Note: the PDK is modified. The flow below ran on IHP SG13G2 with a modified .lib file, in which the cells' delays, pin capacitances and power were randomly rescaled. The results are therefore not those of the original IHP SG13G2. The other PDK files (.lef, .gds, wire RC) are unchanged.

File: src/rtl/jacaranda_pkg.sv
// Shared definitions for the jacaranda-8 core: opcodes, iret encoding,
// fetch FSM states and the default PC width.
package jacaranda_pkg;

    localparam int PC_W_DEF = 8;

    localparam logic [3:0] OP_MOV = 4'b0000;
    localparam logic [3:0] OP_ADD = 4'b0001;
    localparam logic [3:0] OP_SUB = 4'b0010;
    localparam logic [3:0] OP_AND = 4'b0011;
    localparam logic [3:0] OP_OR  = 4'b0100;
    localparam logic [3:0] OP_XOR = 4'b0101;
    localparam logic [3:0] OP_CMP = 4'b0110;
    localparam logic [3:0] OP_LDI = 4'b0111;
    localparam logic [3:0] OP_LD  = 4'b1000;
    localparam logic [3:0] OP_ST  = 4'b1001;
    localparam logic [3:0] OP_JE  = 4'b1010;
    localparam logic [3:0] OP_JMP = 4'b1011;

    // rd_a field value that turns a control-class opcode into iret
    localparam logic [1:0] RD_IRET = 2'b01;

    typedef enum logic [0:0] {
        ST_FETCH = 1'b0,
        ST_ISSUE = 1'b1
    } fetch_state_e;

endpackage

File: src/rtl/fetch_unit.sv
// Instruction fetch / PC stage: req/ack fetch from instruction memory, one-cycle
// issue to the decoder, next-PC selection and interrupt entry/return.
module fetch_unit
    import jacaranda_pkg::*;
#(
    parameter int              PC_W     = PC_W_DEF,
    parameter logic [PC_W-1:0] RESET_PC = '0
) (
    input  logic            clock,
    input  logic            reset,
    output logic            imem_req,
    output logic [PC_W-1:0] imem_addr,
    input  logic            imem_ack,
    input  logic [7:0]      imem_rdata,
    output logic            instr_valid,
    output logic [3:0]      opcode,
    output logic [1:0]      rd_a,
    output logic [1:0]      rs_a,
    output logic [PC_W-1:0] pc,
    input  logic            jmp_en,
    input  logic            je_en,
    input  logic            ret,
    input  logic            flag,
    input  logic [7:0]      rs_data,
    input  logic            int_req,
    input  logic [PC_W-1:0] int_vec,
    output logic            int_ack,
    output logic            int_en
);

    fetch_state_e    state_q, state_d;
    logic [PC_W-1:0] pc_q, pc_d;
    logic [PC_W-1:0] epc_q, epc_d;
    logic [7:0]      instr_q;
    logic            int_en_q, int_en_d;
    logic            take_int;
    logic [PC_W-1:0] seq_pc;

    // Return takes precedence over both jump kinds; jmp_en beats je_en.
    function automatic logic [PC_W-1:0] next_pc(
        input logic            f_ret,
        input logic            f_jmp,
        input logic            f_je,
        input logic            f_flag,
        input logic [PC_W-1:0] f_epc,
        input logic [PC_W-1:0] f_pc,
        input logic [7:0]      f_tgt
    );
        if (f_ret)
            return f_epc;
        else if (f_jmp || (f_je && f_flag))
            return PC_W'(f_tgt);
        else
            return f_pc + 1'b1;
    endfunction

    always_ff @(posedge clock) begin
        if (reset)
            state_q <= ST_FETCH;
        else
            state_q <= state_d;
    end

    always_comb begin
        state_d = state_q;
        case (state_q)
            ST_FETCH: if (imem_ack) state_d = ST_ISSUE;
            ST_ISSUE: state_d = ST_FETCH;
            default:  state_d = ST_FETCH;
        endcase
    end

    // Strobes are gated by reset so nothing leaks out during the reset cycle.
    always_comb begin
        imem_req    = !reset && (state_q == ST_FETCH);
        instr_valid = !reset && (state_q == ST_ISSUE);
        int_ack     = instr_valid && take_int;
    end

    assign take_int = int_req && int_en_q && !ret;
    assign seq_pc   = next_pc(ret, jmp_en, je_en, flag, epc_q, pc_q, rs_data);

    always_comb begin
        pc_d     = pc_q;
        epc_d    = epc_q;
        int_en_d = int_en_q;
        if (state_q == ST_ISSUE) begin
            pc_d = seq_pc;
            if (ret)
                int_en_d = 1'b1;
            if (take_int) begin
                epc_d    = seq_pc;
                pc_d     = int_vec;
                int_en_d = 1'b0;
            end
        end
    end

    always_ff @(posedge clock) begin
        if (reset) begin
            pc_q     <= RESET_PC;
            epc_q    <= '0;
            instr_q  <= 8'h00;
            int_en_q <= 1'b1;
        end else begin
            pc_q     <= pc_d;
            epc_q    <= epc_d;
            int_en_q <= int_en_d;
            if (state_q == ST_FETCH && imem_ack)
                instr_q <= imem_rdata;
        end
    end

    assign imem_addr = pc_q;
    assign pc        = pc_q;
    assign opcode    = instr_q[7:4];
    assign rd_a      = instr_q[3:2];
    assign rs_a      = instr_q[1:0];
    assign int_en    = int_en_q;

endmodule

File: config.mk
export PLATFORM = ihp-sg13g2
export DESIGN_NAME = fetch_unit
export DESIGN_NICKNAME = d
export VERILOG_FILES = /design/src/rtl/jacaranda_pkg.sv /design/src/rtl/fetch_unit.sv
export SDC_FILE = /design/constraint.sdc
export NUM_CORES = 1
export LEC_CHECK = 0
export ABC_AREA = 1
export BUFFER_PORTS_ARGS = -buffer_cell sg13g2_buf_2
export CORE_UTILIZATION = 31
export CTS_CLUSTER_DIAMETER = 200
export CTS_CLUSTER_SIZE = 6
export DETAILED_ROUTE_END_ITERATION = 12
export LIB_FILES = /design/modified/sg13g2_stdcell_typ_1p20V_25C.lib
export SETUP_SLACK_MARGIN = 0.05
export SLEW_MARGIN = 20
export SYNTH_ARGS = -nofsm -noshare
export SYNTH_HDL_FRONTEND = slang
export SYNTH_SLANG_ARGS = --single-unit
File: constraint.sdc
create_clock -name clock -period 1.1 [get_ports clock]
set_input_delay 0.11 -clock clock [delete_from_list [all_inputs] [get_ports clock]]
set_output_delay 0.11 -clock clock [all_outputs]
set_load 0.02 [all_outputs]
File: ihp-sg13g2_excerpts/config.mk
# Some lines of ihp-sg13g2/config.mk
# A value set with ?= is a default, which the design's own settings replace.
export DONT_USE_CELLS += \
sg13g2_lgcp_1 \
sg13g2_sighold \
sg13g2_slgcp_1 \
sg13g2_dfrbp_2
export CORE_MARGIN ?= 17.5
export PLACE_DENSITY ?= 0.65
export MIN_ROUTING_LAYER    ?= Metal2
export MAX_ROUTING_LAYER    ?= Metal5
File: ihp-sg13g2_excerpts/tech.lef
# Some lines of ihp-sg13g2/lef/sg13g2_tech.lef
LAYER Metal1
  TYPE ROUTING ;
  DIRECTION HORIZONTAL ;
  PITCH 0.42 ;
  WIDTH 0.16 ;
END Metal1
LAYER Metal2
  TYPE ROUTING ;
  DIRECTION VERTICAL ;
  PITCH 0.48 ;
  WIDTH 0.20 ;
END Metal2
LAYER Metal3
  TYPE ROUTING ;
  DIRECTION HORIZONTAL ;
  PITCH 0.42 ;
  WIDTH 0.20 ;
END Metal3
LAYER Metal4
  TYPE ROUTING ;
  DIRECTION VERTICAL ;
  PITCH 0.48 ;
  WIDTH 0.20 ;
END Metal4
LAYER Metal5
  TYPE ROUTING ;
  DIRECTION HORIZONTAL ;
  PITCH 0.42 ;
  WIDTH 0.20 ;
END Metal5
# Some lines of ihp-sg13g2/lef/sg13g2_stdcell.lef
SITE CoreSite
  CLASS CORE ;
  SIZE 0.48 BY 3.78 ;
END CoreSite
File: ihp-sg13g2_excerpts/setRC.tcl
# Some lines of ihp-sg13g2/setRC.tcl
# Resistance in kohm and capacitance in pF, per um of wire. Final timing uses extracted values instead.
set_layer_rc -layer Metal2 -resistance 2.53519E-03 -capacitance 1.69121E-04
set_layer_rc -layer Metal3 -resistance 1.54329E-03 -capacitance 1.82832E-04
set_layer_rc -layer Metal4 -resistance 6.31424E-04 -capacitance 1.66454E-04
set_layer_rc -layer Metal5 -resistance 6.84051E-04 -capacitance 8.57431E-05
set_wire_rc -signal -resistance 2.07259E-03 -capacitance 1.73072E-04
set_wire_rc -clock -resistance 2.48603E-03 -capacitance 1.44812E-04
File: ihp-sg13g2_excerpts/modified/cells.lib
/* modified .lib (not the original values) */
/* Excerpt of the modified library that the flow read. It holds, for a selection of cell families,
   the type with the most total area after synthesis of the first run. Some cells of the worst setup
   path after layout of the first run are included. Some of that path's arcs have their delay table,
   with only the index points near the path's slews and loads. Further tables are examples, with
   their first few index points only. Everything else is left out. */
/* /design/modified/sg13g2_stdcell_typ_1p20V_25C.lib (modified) */
library (sg13g2_stdcell_typ_1p20V_25C) {
  delay_model : table_lookup;
  capacitive_load_unit (1,pf);
  leakage_power_unit : "1pW";
  time_unit : "1ns";
  voltage_unit : "1V";
  input_threshold_pct_fall : 50;
  input_threshold_pct_rise : 50;
  nom_voltage : 1.2;
  output_threshold_pct_fall : 50;
  output_threshold_pct_rise : 50;
  slew_lower_threshold_pct_fall : 20;
  slew_lower_threshold_pct_rise : 20;
  slew_upper_threshold_pct_fall : 80;
  slew_upper_threshold_pct_rise : 80;
  power_lut_template (POWER_7x7ds1) {
    variable_1 : input_transition_time;
    variable_2 : total_output_net_capacitance;
  }
  lu_table_template (TIMING_DELAY_7x7ds1) {
    variable_1 : input_net_transition;
    variable_2 : total_output_net_capacitance;
  }
  power_lut_template (passive_POWER_7x1ds1) {
    variable_1 : input_transition_time;
  }
  cell (sg13g2_a21oi_1) {
    area : 9.072;
    cell_leakage_power : 74.41;
    pin (Y) {
      direction : "output";
      function : "!((A1*A2)+B1)";
      max_capacitance : 0.3;
      timing () {
        related_pin : "A1";
        timing_sense : negative_unate;
        timing_type : combinational;
        cell_rise (TIMING_DELAY_7x7ds1) {
          index_1 ("0.0186, 0.0966, 0.174");
          index_2 ("0.001, 0.0234");
          values ( \
            "0.0239242, 0.0911385", \
            "0.0370504, 0.107693", \
            "0.0442357, 0.121611" \
          );
        }
      }
      internal_power () {
        related_pin : "B1";
        rise_power (POWER_7x7ds1) {
          index_1 ("0.0186, 0.0966, 0.174");
          index_2 ("0.001, 0.0234");
          values ( \
            "0.00277802, 0.0033323", \
            "0.00270439, 0.00302401", \
            "0.00289515, 0.00292918" \
          );
        }
      }
    }
    pin (A1) {
      direction : "input";
      capacitance : 0.00250155;
    }
    pin (A2) {
      direction : "input";
      capacitance : 0.00253108;
    }
    pin (B1) {
      direction : "input";
      capacitance : 0.00238898;
    }
  }
  cell (sg13g2_and2_1) {
    area : 9.072;
    cell_leakage_power : 125.225;
    pin (X) {
      direction : "output";
      function : "(A*B)";
      max_capacitance : 0.3;
      timing () {
        related_pin : "A";
        timing_sense : positive_unate;
        timing_type : combinational;
        cell_rise (TIMING_DELAY_7x7ds1) {
          index_1 ("0.0186, 0.0966, 0.174");
          index_2 ("0.001, 0.0234");
          values ( \
            "0.0404415, 0.0824", \
            "0.0600772, 0.102629", \
            "0.0729627, 0.116019" \
          );
        }
      }
    }
    pin (A) {
      direction : "input";
      capacitance : 0.00239001;
    }
    pin (B) {
      direction : "input";
      capacitance : 0.00238395;
    }
  }
  cell (sg13g2_buf_1) {
    area : 7.2576;
    cell_leakage_power : 83.8409;
    pin (X) {
      direction : "output";
      function : "A";
      max_capacitance : 0.3;
      timing () {
        related_pin : "A";
        timing_sense : positive_unate;
        timing_type : combinational;
        cell_rise (TIMING_DELAY_7x7ds1) {
          index_1 ("0.0186, 0.0966");
          index_2 ("0.0234, 0.039, 0.0648");
          values ( \
            "0.0714953, 0.0985124, 0.143108", \
            "0.0925214, 0.119582, 0.164108" \
          );
        }
      }
    }
    pin (A) {
      direction : "input";
      capacitance : 0.00153911;
    }
  }
  cell (sg13g2_dfrbpq_1) {
    area : 48.9888;
    cell_leakage_power : 301.204;
    pin (Q) {
      direction : "output";
      function : "IQ";
      max_capacitance : 0.3;
      timing () {
        related_pin : "CLK";
        timing_sense : non_unate;
        timing_type : rising_edge;
        cell_rise (TIMING_DELAY_7x7ds1) {
          index_1 ("0.0186, 0.0966");
          index_2 ("0.001, 0.0234, 0.039");
          values ( \
            "0.10004, 0.141796, 0.169518", \
            "0.124085, 0.166209, 0.194006" \
          );
        }
      }
    }
    pin (CLK) {
      direction : "input";
      capacitance : 0.00210496;
      internal_power () {
        rise_power (passive_POWER_7x1ds1) {
          index_1 ("0.0186, 0.0966, 0.174");
          values ( \
            "0.0203261, 0.0196153, 0.0196639" \
          );
        }
      }
    }
    pin (D) {
      direction : "input";
      capacitance : 0.00107891;
    }
    pin (RESET_B) {
      direction : "input";
      capacitance : 0.00386586;
    }
    ff (IQ,IQN) {
      clear : "RESET_B'";
      clocked_on : "CLK";
      next_state : "D";
    }
  }
  cell (sg13g2_inv_1) {
    area : 5.4432;
    cell_leakage_power : 32.1316;
    pin (Y) {
      direction : "output";
      function : "!(A)";
      max_capacitance : 0.3;
    }
    pin (A) {
      direction : "input";
      capacitance : 0.0025807;
    }
  }
  cell (sg13g2_inv_2) {
    area : 7.2576;
    pin (Y) {
      direction : "output";
      function : "!(A)";
      max_capacitance : 0.6;
      timing () {
        related_pin : "A";
        timing_sense : negative_unate;
        timing_type : combinational;
        cell_fall (TIMING_DELAY_7x7ds1) {
          index_1 ("0.0186, 0.0966");
          index_2 ("0.001, 0.0468");
          values ( \
            "0.0098626, 0.0408501", \
            "0.0195043, 0.0668319" \
          );
        }
      }
    }
    pin (A) {
      direction : "input";
      capacitance : 0.00510739;
    }
  }
  cell (sg13g2_nand2_1) {
    area : 7.2576;
    cell_leakage_power : 67.4338;
    pin (Y) {
      direction : "output";
      function : "!(A*B)";
      max_capacitance : 0.3;
    }
    pin (A) {
      direction : "input";
      capacitance : 0.00219331;
    }
    pin (B) {
      direction : "input";
      capacitance : 0.00226337;
    }
  }
  cell (sg13g2_nand3_1) {
    area : 9.072;
    pin (Y) {
      direction : "output";
      function : "!(A*B*C)";
      max_capacitance : 0.3;
      timing () {
        related_pin : "B";
        timing_sense : negative_unate;
        timing_type : combinational;
        cell_fall (TIMING_DELAY_7x7ds1) {
          index_1 ("0.0186, 0.0966");
          index_2 ("0.001, 0.0234");
          values ( \
            "0.046917, 0.166006", \
            "0.0697848, 0.196297" \
          );
        }
      }
    }
    pin (A) {
      direction : "input";
      capacitance : 0.00218863;
    }
    pin (B) {
      direction : "input";
      capacitance : 0.00228721;
    }
    pin (C) {
      direction : "input";
      capacitance : 0.00226417;
    }
  }
  cell (sg13g2_nor2_1) {
    area : 7.2576;
    cell_leakage_power : 56.388;
    pin (Y) {
      direction : "output";
      function : "!(A+B)";
      max_capacitance : 0.3;
      internal_power () {
        related_pin : "B";
        rise_power (POWER_7x7ds1) {
          index_1 ("0.0186, 0.0966");
          index_2 ("0.001, 0.0234, 0.039");
          values ( \
            "0.00285555, 0.00338965, 0.00339286", \
            "0.00274891, 0.00306585, 0.00311126" \
          );
        }
      }
    }
    pin (A) {
      direction : "input";
      capacitance : 0.00240214;
    }
    pin (B) {
      direction : "input";
      capacitance : 0.00230606;
    }
  }
  cell (sg13g2_nor2_2) {
    area : 10.8864;
    pin (Y) {
      direction : "output";
      function : "!(A+B)";
      max_capacitance : 0.3;
      timing () {
        related_pin : "B";
        timing_sense : negative_unate;
        timing_type : combinational;
        cell_rise (TIMING_DELAY_7x7ds1) {
          index_1 ("0.0186, 0.0966");
          index_2 ("0.001, 0.0234");
          values ( \
            "0.0226745, 0.0725016", \
            "0.037657, 0.0972667" \
          );
        }
      }
    }
    pin (A) {
      direction : "input";
      capacitance : 0.00458462;
    }
    pin (B) {
      direction : "input";
      capacitance : 0.00442741;
    }
  }
  cell (sg13g2_o21ai_1) {
    area : 9.072;
    cell_leakage_power : 58.2544;
    pin (Y) {
      direction : "output";
      function : "!((A1+A2)*B1)";
      max_capacitance : 0.3;
      timing () {
        related_pin : "A1";
        timing_sense : negative_unate;
        timing_type : combinational;
        cell_rise (TIMING_DELAY_7x7ds1) {
          index_1 ("0.0186, 0.0966");
          index_2 ("0.001, 0.0234");
          values ( \
            "0.0427786, 0.143121", \
            "0.0610229, 0.16386" \
          );
        }
      }
    }
    pin (A1) {
      direction : "input";
      capacitance : 0.00320297;
    }
    pin (A2) {
      direction : "input";
      capacitance : 0.00317357;
    }
    pin (B1) {
      direction : "input";
      capacitance : 0.00304915;
    }
  }
  cell (sg13g2_tiehi) {
    area : 7.2576;
    cell_leakage_power : 42.3883;
    pin (L_HI) {
      direction : "output";
      function : "1";
    }
  }
}
The following results are with the modified .lib, not the original.
# Use of the excerpt's cells after synthesis of the first run

Instances and area:

| cell             | count | area of all instances (µm²) |
|---|---|---|
| dfrbpq_1         | 26    | 1273.7 |
| nor2_1           | 42    | 304.8 |
| a21oi_1          | 28    | 254.0 |
| inv_1            | 45    | 244.9 |
| buf_1            | 12    | 87.1 |
| nor2_2           | 4     | 43.5 |
| nand2_1          | 5     | 36.3 |
| nand3_1          | 2     | 18.1 |
| o21ai_1          | 2     | 18.1 |
| and2_1           | 1     | 9.1 |
| inv_2            | 1     | 7.3 |
| tiehi            | 1     | 7.3 |
| other types (11) | 36    | 406.1 |
| total            | 205   | 2710.4 |

# Worst setup path after layout of the first run, arc by arc

With extracted wires. A load is pins plus wire; the timer also models wire resistance, so a delay can differ from the table's value at that load.

Path kind: register to output
Clock arrival at the launching flip-flop: 0.1096 ns

Arc by arc:

| cell     | arc      | edges        | wire delay to the input (ns) | input transition (ns) | fanout | output load (pF) | arc delay (ns) | arrival at the output (ns) |
|---|---|---|---|---|---|---|---|---|
| dfrbpq_1 | CLK -> Q | rise -> rise | 0.0000                       | 0.0285                | 3      | 0.0123           | 0.1241         | 0.2337 |
| nand3_1  | B -> Y   | rise -> fall | 0.0002                       | 0.0377                | 2      | 0.0083           | 0.0917         | 0.3256 |
| nor2_2   | B -> Y   | fall -> rise | 0.0001                       | 0.0791                | 2      | 0.0079           | 0.0521         | 0.3777 |
| inv_2    | A -> Y   | rise -> fall | 0.0001                       | 0.0429                | 3      | 0.0124           | 0.0218         | 0.3996 |
| nor2_2   | B -> Y   | fall -> rise | 0.0001                       | 0.0161                | 2      | 0.0069           | 0.0351         | 0.4349 |
| buf_1    | A -> X   | rise -> rise | 0.0001                       | 0.0332                | 8      | 0.0353           | 0.0955         | 0.5304 |
| buf_2    | A -> X   | rise -> rise | 0.0013                       | 0.0928                | 1      | 0.0253           | 0.0801         | 0.6118 |

Arrival time: 0.6121 ns
Required time: 0.9900 ns
Slack: 0.3779 ns

The following results are with the modified .lib, not the original.
==> impl_metrics.tcl, run 1 <==
set metrics [dict create \
    path_clk_slew_ps 30 \
    viasPerCell 4.73 \
    syn_area_um2 2710 \
    syn_avg_cell_area_um2 13.2 \
    rsz0062_at_grt "false" \
    r2r_start "imem_addr[1]$_SDFFE_PP0P_" \
    max-vdd-ir-drop_mv 12.8 \
    setup_viol 0 \
    utilization 0.410 \
    maxSlewHeadroom 0.927 \
    period_share 0.656 \
    drive_gt1_frac 0.269 \
    insertion_delay_ps 110 \
    initial_core_util 0.321 \
    finalPower_uw 3300 \
    finalHoldViolCount 0 \
    drv_cap 0 \
    fp.dieArea_um2 16500 \
    placed_cells 283 \
    grt_pass1_vias 1437 \
    post-dp-hpwl_um 4680 \
    cp.required_ps 990 \
    antenna_cells 0 \
    ios 60 \
    end_kind "primary output" \
    yosys-top-cells-area "dfrbpq_1, nor2_1, a21oi_1" \
    min_period_ps 722 \
    finalNonFillerCells 290 \
    hold_ws_ps 95.8 \
    cts_buffer_depth 2 \
    tightest_slew_ps 182 \
    cts_tree "built" \
    synth_seq_area_share 0.470 \
    status "completed" \
    fin_skew_ps 3.37 \
    synth_cell_types 23 \
    yosysTopAreaCell "dfrbpq_1" \
    cts_resized 0 \
    power.density_nw_per_um2 953 \
    groute.usage.overall 0.0482 \
    routedWlPerCell_um 19.3 \
    die_w_um 129 \
    yosysMostFrequentCell "inv_1" \
    wl_metal2_um 3100 \
    drv_slew 0 \
    rr_worst_depth 10 \
    grt_pass1_wl_um 8600 \
    endpoint "int_ack" \
    startpoint_type "flop" \
    crit_path_start "int_en$_SDFFE_PP1P_" \
    yosysWarnings 1 \
    p_int_uw 2980 \
    finalSetupTns_ps 0 \
    min_path_type "in2reg" \
    place.gp.congestion 0.505 \
    fmax_mhz 1380 \
    clkPwrFrac 0.170 \
    synth_common_cells "inv_1, nor2_1, a21oi_1, dfrbpq_1" \
    arrival_ps 610 \
    route.metal3.wl_um 2460 \
    ys_ff_latch 26 \
    min_path_cells 2 \
    drt_iter0_markers 44 \
    metal4_length_um 49 \
    ys.flop_type "dfrbpq_1" \
    drv_fanout 0 \
    grt_start_max_net_pins 9 \
    power_frac_comb 0.084 \
    grt_antenna_before_repair 0 \
    cts-root-buf "buf_4" \
    routed_wl_um 5600 \
    power_leakage_uw 0.226 \
    taps 0 \
    gr-total-overflow 0 \
    placement.io_buffers 59 \
    htreeDepth 2 \
    die_h_um 129 \
    fin_nets 322 \
    ant_nets 0 \
    syn2layout_area_growth_pct 27.8 \
    drc 0 \
    cts_setup_buffers 0 \
    core_area_um2 8450 \
    p_sw_uw 318 \
    timing.rr.end "epc_q[5]$_SDFFE_PP0P_" \
    dr.pass1.iters 4 \
    synth_cells 205 \
    critPathKind "reg2out" \
    clock_sink_count 26 \
    yosysTopAreaCellShare 0.470 \
    cts-buffers-inserted 5 \
    rows 24 \
    vias 1371 \
    holdBufCountCts 0 \
    regToRegSetupSlack_ps 390 \
    p_sw_frac 0.0963 \
    p_seq_frac 0.746 \
    path_max_fanout 8 \
]
[worst min path at each step]
stage                                       start                       to  slack, ps
after floorplan             epc_q[7]$_SDFFE_PP0P_    epc_q[7]$_SDFFE_PP0P_        180
after global placement    instr_q[4]$_SDFFE_PP0P_  instr_q[4]$_SDFFE_PP0P_        180
after detailed placement  instr_q[4]$_SDFFE_PP0P_  instr_q[4]$_SDFFE_PP0P_        180
after CTS                                   reset       state_q$_SDFF_PP0_         90
after global routing                        reset       state_q$_SDFF_PP0_        100
final                                       reset       state_q$_SDFF_PP0_        100
[flip-flops by register name (all words and copies together), names as in the netlist]
signal,flops
instr_q,8
imem_addr,8
epc_q,8
int_en,1
state_q,1
[routing by layer]
layer | GRT usage | vias up | share of wire
Metal1 | - | 801 | -
Metal2 | 0.121 | 557 | 0.55
Metal3 | 0.0773 | 13 | 0.44
Metal4 | 0 | 0 | 0.0088
Metal5 | 0 | - | 0
[cell usage in the layout, fill, tap and decap left out, drive strengths merged]
| cell | n |
|---|---|
| and2 | 1 |
| nor2 | 46 |
| a21oi | 29 |
| nor3 | 14 |
| o21ai | 2 |
| nand3 | 2 |
| a22oi | 8 |
| inv | 47 |
| buf | 75 |
| tiehi | 26 |
| a221oi | 4 |
| dfrbpq | 26 |
| nand2 | 7 |
| nor2b | 3 |
[final cells by class]
cell class / instances / area (um^2)
Fill cell: 592 / 4980
Sequential cell: 26 / 1270
Tie cell: 26 / 189
Multi-Input combinational cell: 116 / 1040
Timing Repair Buffer: 68 / 601
Clock buffer: 7 / 102
Inverter: 47 / 263
[kinds of logic after synthesis]
kind of cell | synth area share
simple gates | 0.224
other cells | 0.00268
compound gates | 0.159
buf+inv | 0.145
flops | 0.470
[worst max-delay path, cell delays in order (launching register included)]
cell and delay (ps):
dfrbpq_1 120, nand3_1 90, nor2_2 50, inv_2 20, nor2_2 40, buf_1 100, buf_2 80
[stage by stage]
stage | setup WS [ps] | cell area (um^2)
2_1_floorplan | 485 | 2890
3_3_place_gp | 389 | 3360
3_5_place_dp | 402 | 3360
4_1_cts | 362 | 3470
5_1_grt | 315 | 3470
6_report | 378 | 3470
[power groups by stage]
| stage | logic (uW) | registers (uW) | clock network, uW |
|---|---|---|---|
| after floorplan | 132 | 2500 | 0 |
| after global placement | 276 | 2480 | 0 |
| after detailed placement | 278 | 2480 | 0 |
| after CTS | 278 | 2460 | 587 |
| after global routing | 307 | 2460 | 621 |
| final | 277 | 2460 | 562 |
(Power assumes the default switching activity.)
==> run 2, diff against run 1 <==
- clock period: 1.1 -> 0.8 ns (I/O delays scaled with it)
The following results are with the modified .lib, not the original.
==> impl_metrics.tcl, run 2 (synthesis results as in run 1) <==
set metrics [dict create \
    status "completed" \
    power.density_nw_per_um2 1300 \
    insertion_delay_ps 110 \
    cts-root-buf "buf_4" \
    fin_nets 325 \
    initial_core_util 0.321 \
    period_share 0.855 \
    end_kind "flop" \
    cts_buffer_depth 2 \
    drt_iter0_markers 46 \
    cts_tree "built" \
    max-vdd-ir-drop_mv 11.0 \
    multi_input_area_um2 1040 \
    utilization 0.413 \
    finalSetupTns_ps 0 \
    rsz0062_at_grt "false" \
    fillers 545 \
    drive_gt1_frac 0.270 \
    viasPerCell 4.80 \
    groute.usage.overall 0.0503 \
    drv_slew 0 \
    antenna_cells 0 \
    cts-buffers-inserted 5 \
    cp.required_ps 830 \
    path_max_fanout 4 \
    drv_fanout 0 \
    layout_common_cells "buf_2, inv_1, nor2_1, a21oi_1" \
    grt_pass1_vias 1429 \
    final_common_cell "buf_2" \
    min_period_ps 684 \
    finalHoldViolCount 0 \
    arrival_ps 720 \
    place.gp.congestion 0.502 \
    grt_antenna_before_repair 0 \
    htreeDepth 2 \
    fin_skew_ps 1.66 \
    routedWlPerCell_um 19.9 \
    regArea_um2 1270 \
    die_h_um 129 \
    ant_nets 0 \
    gr-total-overflow 0 \
    die_w_um 129 \
    finalPower_uw 4550 \
    dpl_cell_area_um2 3370 \
    fp.dieArea_um2 16500 \
    tightest_slew_ps 165 \
    taps 0 \
    grt_pass1_wl_um 9040 \
    startpoint_type "flop" \
    fin_area_um2 3490 \
    maxSlewHeadroom 0.934 \
    path_clk_slew_ps 30 \
    placement.io_buffers 59 \
    rows 24 \
    critPathKind "reg2reg" \
    fmax_mhz 1460 \
    routed_wl_um 5840 \
    dr.pass1.iters 4 \
    regToRegSetupSlack_ps 120 \
    syn2layout_area_growth_pct 28.7 \
    power_leakage_uw 0.233 \
    core_area_um2 8450 \
    ios 60 \
    drc 0 \
    post-dp-hpwl_um 4930 \
    min_path_type "in2reg" \
    grt_start_max_net_pins 9 \
    clock_sink_count 26 \
    vias 1407 \
    drv_cap 0 \
    setup_viol 0 \
]
-- run 2: cell types whose count changed in the layout (fill, tap and decap cells not counted), sizes merged --
| cell | delta |
|---|---|
| buf | +3 |
-- run 2: worst paths after layout --
path	cells after the start	endpoint	start
max	8	epc_q[4]$_SDFFE_PP0P_	imem_addr[1]$_SDFFE_PP0P_
min	2	state_q$_SDFF_PP0_	reset
max reg2reg	8	epc_q[4]$_SDFFE_PP0P_	imem_addr[1]$_SDFFE_PP0P_
min reg2reg	2	instr_q[2]$_SDFFE_PP0P_	instr_q[2]$_SDFFE_PP0P_
-- run 2: area by class of cell --
class                   instances  share of cell area
tie cells                      26              0.0541
inverters                      47              0.0754
repair buffers                 71               0.179
clock buffers                   7              0.0291
multi-input cells             116               0.297
flip-flops and latches         26               0.365
-- run 2: per-stage QoR --
step | std cells | hold WS (ps) | worst slack (ps)
global placement | 284 | 184 | 129
floorplan | 230 | 152 | 185
finish | 293 | 76.3 | 116
global route | 293 | 67.7 | 43.4
detailed placement | 284 | 185 | 123
CTS | 291 | 72.0 | 81.4
-- run 2: timing repair --
action                                  in CTS  in global routing
resized for setup                            0                  1
hold buffers                                 0                  0
setup buffers                                0                  2
endpoints found under the setup margin       0                  3
endpoints found under the hold margin        0                  0
-- run 2: where the power goes --
part / internal (uW) / switching, uW / total [uW]
sequential: 3370 / 21.9 / 3390
combinational: 204 / 181 / 385
clock: 535 / 241 / 776
total: 4110 / 443 / 4550
-- run 2: metal layers --
layer	global-route usage	up-vias	part of all wire	wire length (um)
Metal2	0.129	571	0.56	3270
Metal5	0	-	0	0
Metal3	0.0779	31	0.42	2460
Metal4	0	0	0.018	107
Metal1	-	805	-	-
-- run 2: worst max-delay path, stage by stage, from the launching register on --
cell and delay, ps:
dfrbpq_1 130, nand2_2 60, nor3_2 90, nor2_1 40, nor3_1 100, nor3_1 40, a21oi_1 70, a21oi_1 40
nor2_1 40
==> run 3, diff against run 2 <==
- CORE_UTILIZATION: 31 -> 51
- PLACE_DENSITY: not set -> 0.82
The following results are with the modified .lib, not the original.
==> impl_metrics.tcl, run 3 (synthesis results as in run 1) <==
set metrics [dict create \
    rsz0062_at_grt "false" \
    rr_worst_depth 10 \
    dpl_worst_slack_ps 134 \
    cts_buffer_depth 2 \
    fp.dieArea_um2 11600 \
    clock_sink_count 26 \
    fmax_mhz 1420 \
    max-vdd-ir-drop_mv 19.1 \
    drv_slew 0 \
    min_period_ps 706 \
    viasPerCell 4.93 \
    htreeDepth 2 \
    finalHoldViolCount 0 \
    grt_pass1_vias 1439 \
    routed_wl_um 5660 \
    hold_ws_ps 70.5 \
    drive_gt1_frac 0.270 \
    arrival_ps 630 \
    path_clk_slew_ps 30 \
    groute.usage.overall 0.0702 \
    maxSlewHeadroom 0.930 \
    startpoint_type "flop" \
    core_area_um2 4930 \
    metal4_length_um 169 \
    fin_skew_ps 4.30 \
    vias 1460 \
    regToRegSetupSlack_ps 110 \
    tightest_slew_ps 174 \
    route.metal3.wl_um 2340 \
    fillers 263 \
    gr-total-overflow 0 \
    routedWlPerCell_um 19.1 \
    wl_metal2_um 3150 \
    die_w_um 108 \
    post-dp-hpwl_um 4540 \
    layout_setup_ws_ps 94.1 \
    status "completed" \
    place.gp.congestion 0.493 \
    period_share 0.882 \
    cts-root-buf "buf_4" \
    setup_viol 0 \
    finalSetupTns_ps 0 \
    grt_start_max_net_pins 9 \
    fin_nets 328 \
    cts_tree "built" \
    antenna_cells 0 \
    power_leakage_uw 0.0720 \
    crit_path_start "int_en$_SDFFE_PP1P_" \
    insertion_delay_ps 110 \
    rows 18 \
    initial_core_util 0.550 \
    drv_cap 0 \
    drt_iter0_markers 136 \
    critPathKind "reg2out" \
    r2r_start "imem_addr[0]$_SDFFE_PP0P_" \
    ant_nets 0 \
    power.density_nw_per_um2 1300 \
    finalPower_uw 4560 \
    drv_fanout 0 \
    final_common_cell "buf_2" \
    placement.io_buffers 59 \
    cts-buffers-inserted 5 \
    syn2layout_area_growth_pct 29.6 \
    holdBufCountCts 0 \
    drc 0 \
    timing.rr.end "epc_q[5]$_SDFFE_PP0P_" \
    path_max_fanout 5 \
    endpoint "int_ack" \
    die_h_um 108 \
    ios 60 \
    min_path_type "in2reg" \
    fin_area_um2 3510 \
    dpl_cell_area_um2 3370 \
    grt_antenna_before_repair 0 \
    min_path_cells 2 \
    end_kind "primary output" \
    taps 0 \
    cp.required_ps 720 \
    dr.pass1.iters 4 \
    layout_common_cells "buf_2, inv_1, nor2_1, a21oi_1, tiehi" \
    grt_pass1_wl_um 8660 \
]
-- run 3: repair_timing --
| action | CTS | global route |
|---|---|---|
| hold endpoints to repair | 0 | 0 |
| setup endpoints to repair | 0 | 3 |
| gates resized for setup | 0 | 2 |
| setup buffers | 0 | 5 |
-- run 3: worst min path at each step --
| stage | to | start | slack (ps) |
|---|---|---|---|
| detailed placement | epc_q[5]$_SDFFE_PP0P_ | reset | 180 |
| global route | imem_addr[1]$_SDFFE_PP0P_ | int_vec[1] | 70 |
| CTS | epc_q[5]$_SDFFE_PP0P_ | reset | 70 |
| global placement | instr_q[5]$_SDFFE_PP0P_ | instr_q[5]$_SDFFE_PP0P_ | 180 |
| finish | epc_q[5]$_SDFFE_PP0P_ | reset | 70 |
| floorplan | imem_addr[1]$_SDFFE_PP0P_ | int_vec[1] | 150 |
-- run 3: per-stage QoR --
stage               instances  utilization
floorplan                 230            -
global placement          284        0.684
detailed placement        284        0.684
CTS                       291        0.704
global route              296        0.712
finish                    296        0.712
-- run 3: worst max-delay path: stages (launching register included) --
cell and delay (ps):
dfrbpq_1 120, nand3_1 90, nor2_2 60, inv_2 20, nor2_2 60, buf_1 90
buf_2 70
-- run 3: report_power, final --
| part | internal, uW | switching [uW] |
|---|---|---|
| logic | 205 | 183 |
| registers | 3370 | 20.7 |
| clock network | 535 | 245 |
-- run 3: final cells by class --
cell class / instances / area [um^2] / area share
multi-input cells: 116 / 1040 / 0.295
inverters: 47 / 263 / 0.0749
repair buffers: 74 / 644 / 0.183
tie cells: 26 / 189 / 0.0537
flip-flops and latches: 26 / 1280 / 0.364
clock buffers: 7 / 102 / 0.0289
-- run 3: routing by layer --
| layer | vias to the layer above | share of wire | track usage |
|---|---|---|---|
| Metal3 | 39 | 0.41 | 0.100 |
| Metal4 | 2 | 0.030 | 0.00424 |
| Metal2 | 607 | 0.56 | 0.187 |
| Metal1 | 812 | - | - |
| Metal5 | - | 0.0014 | 0 |
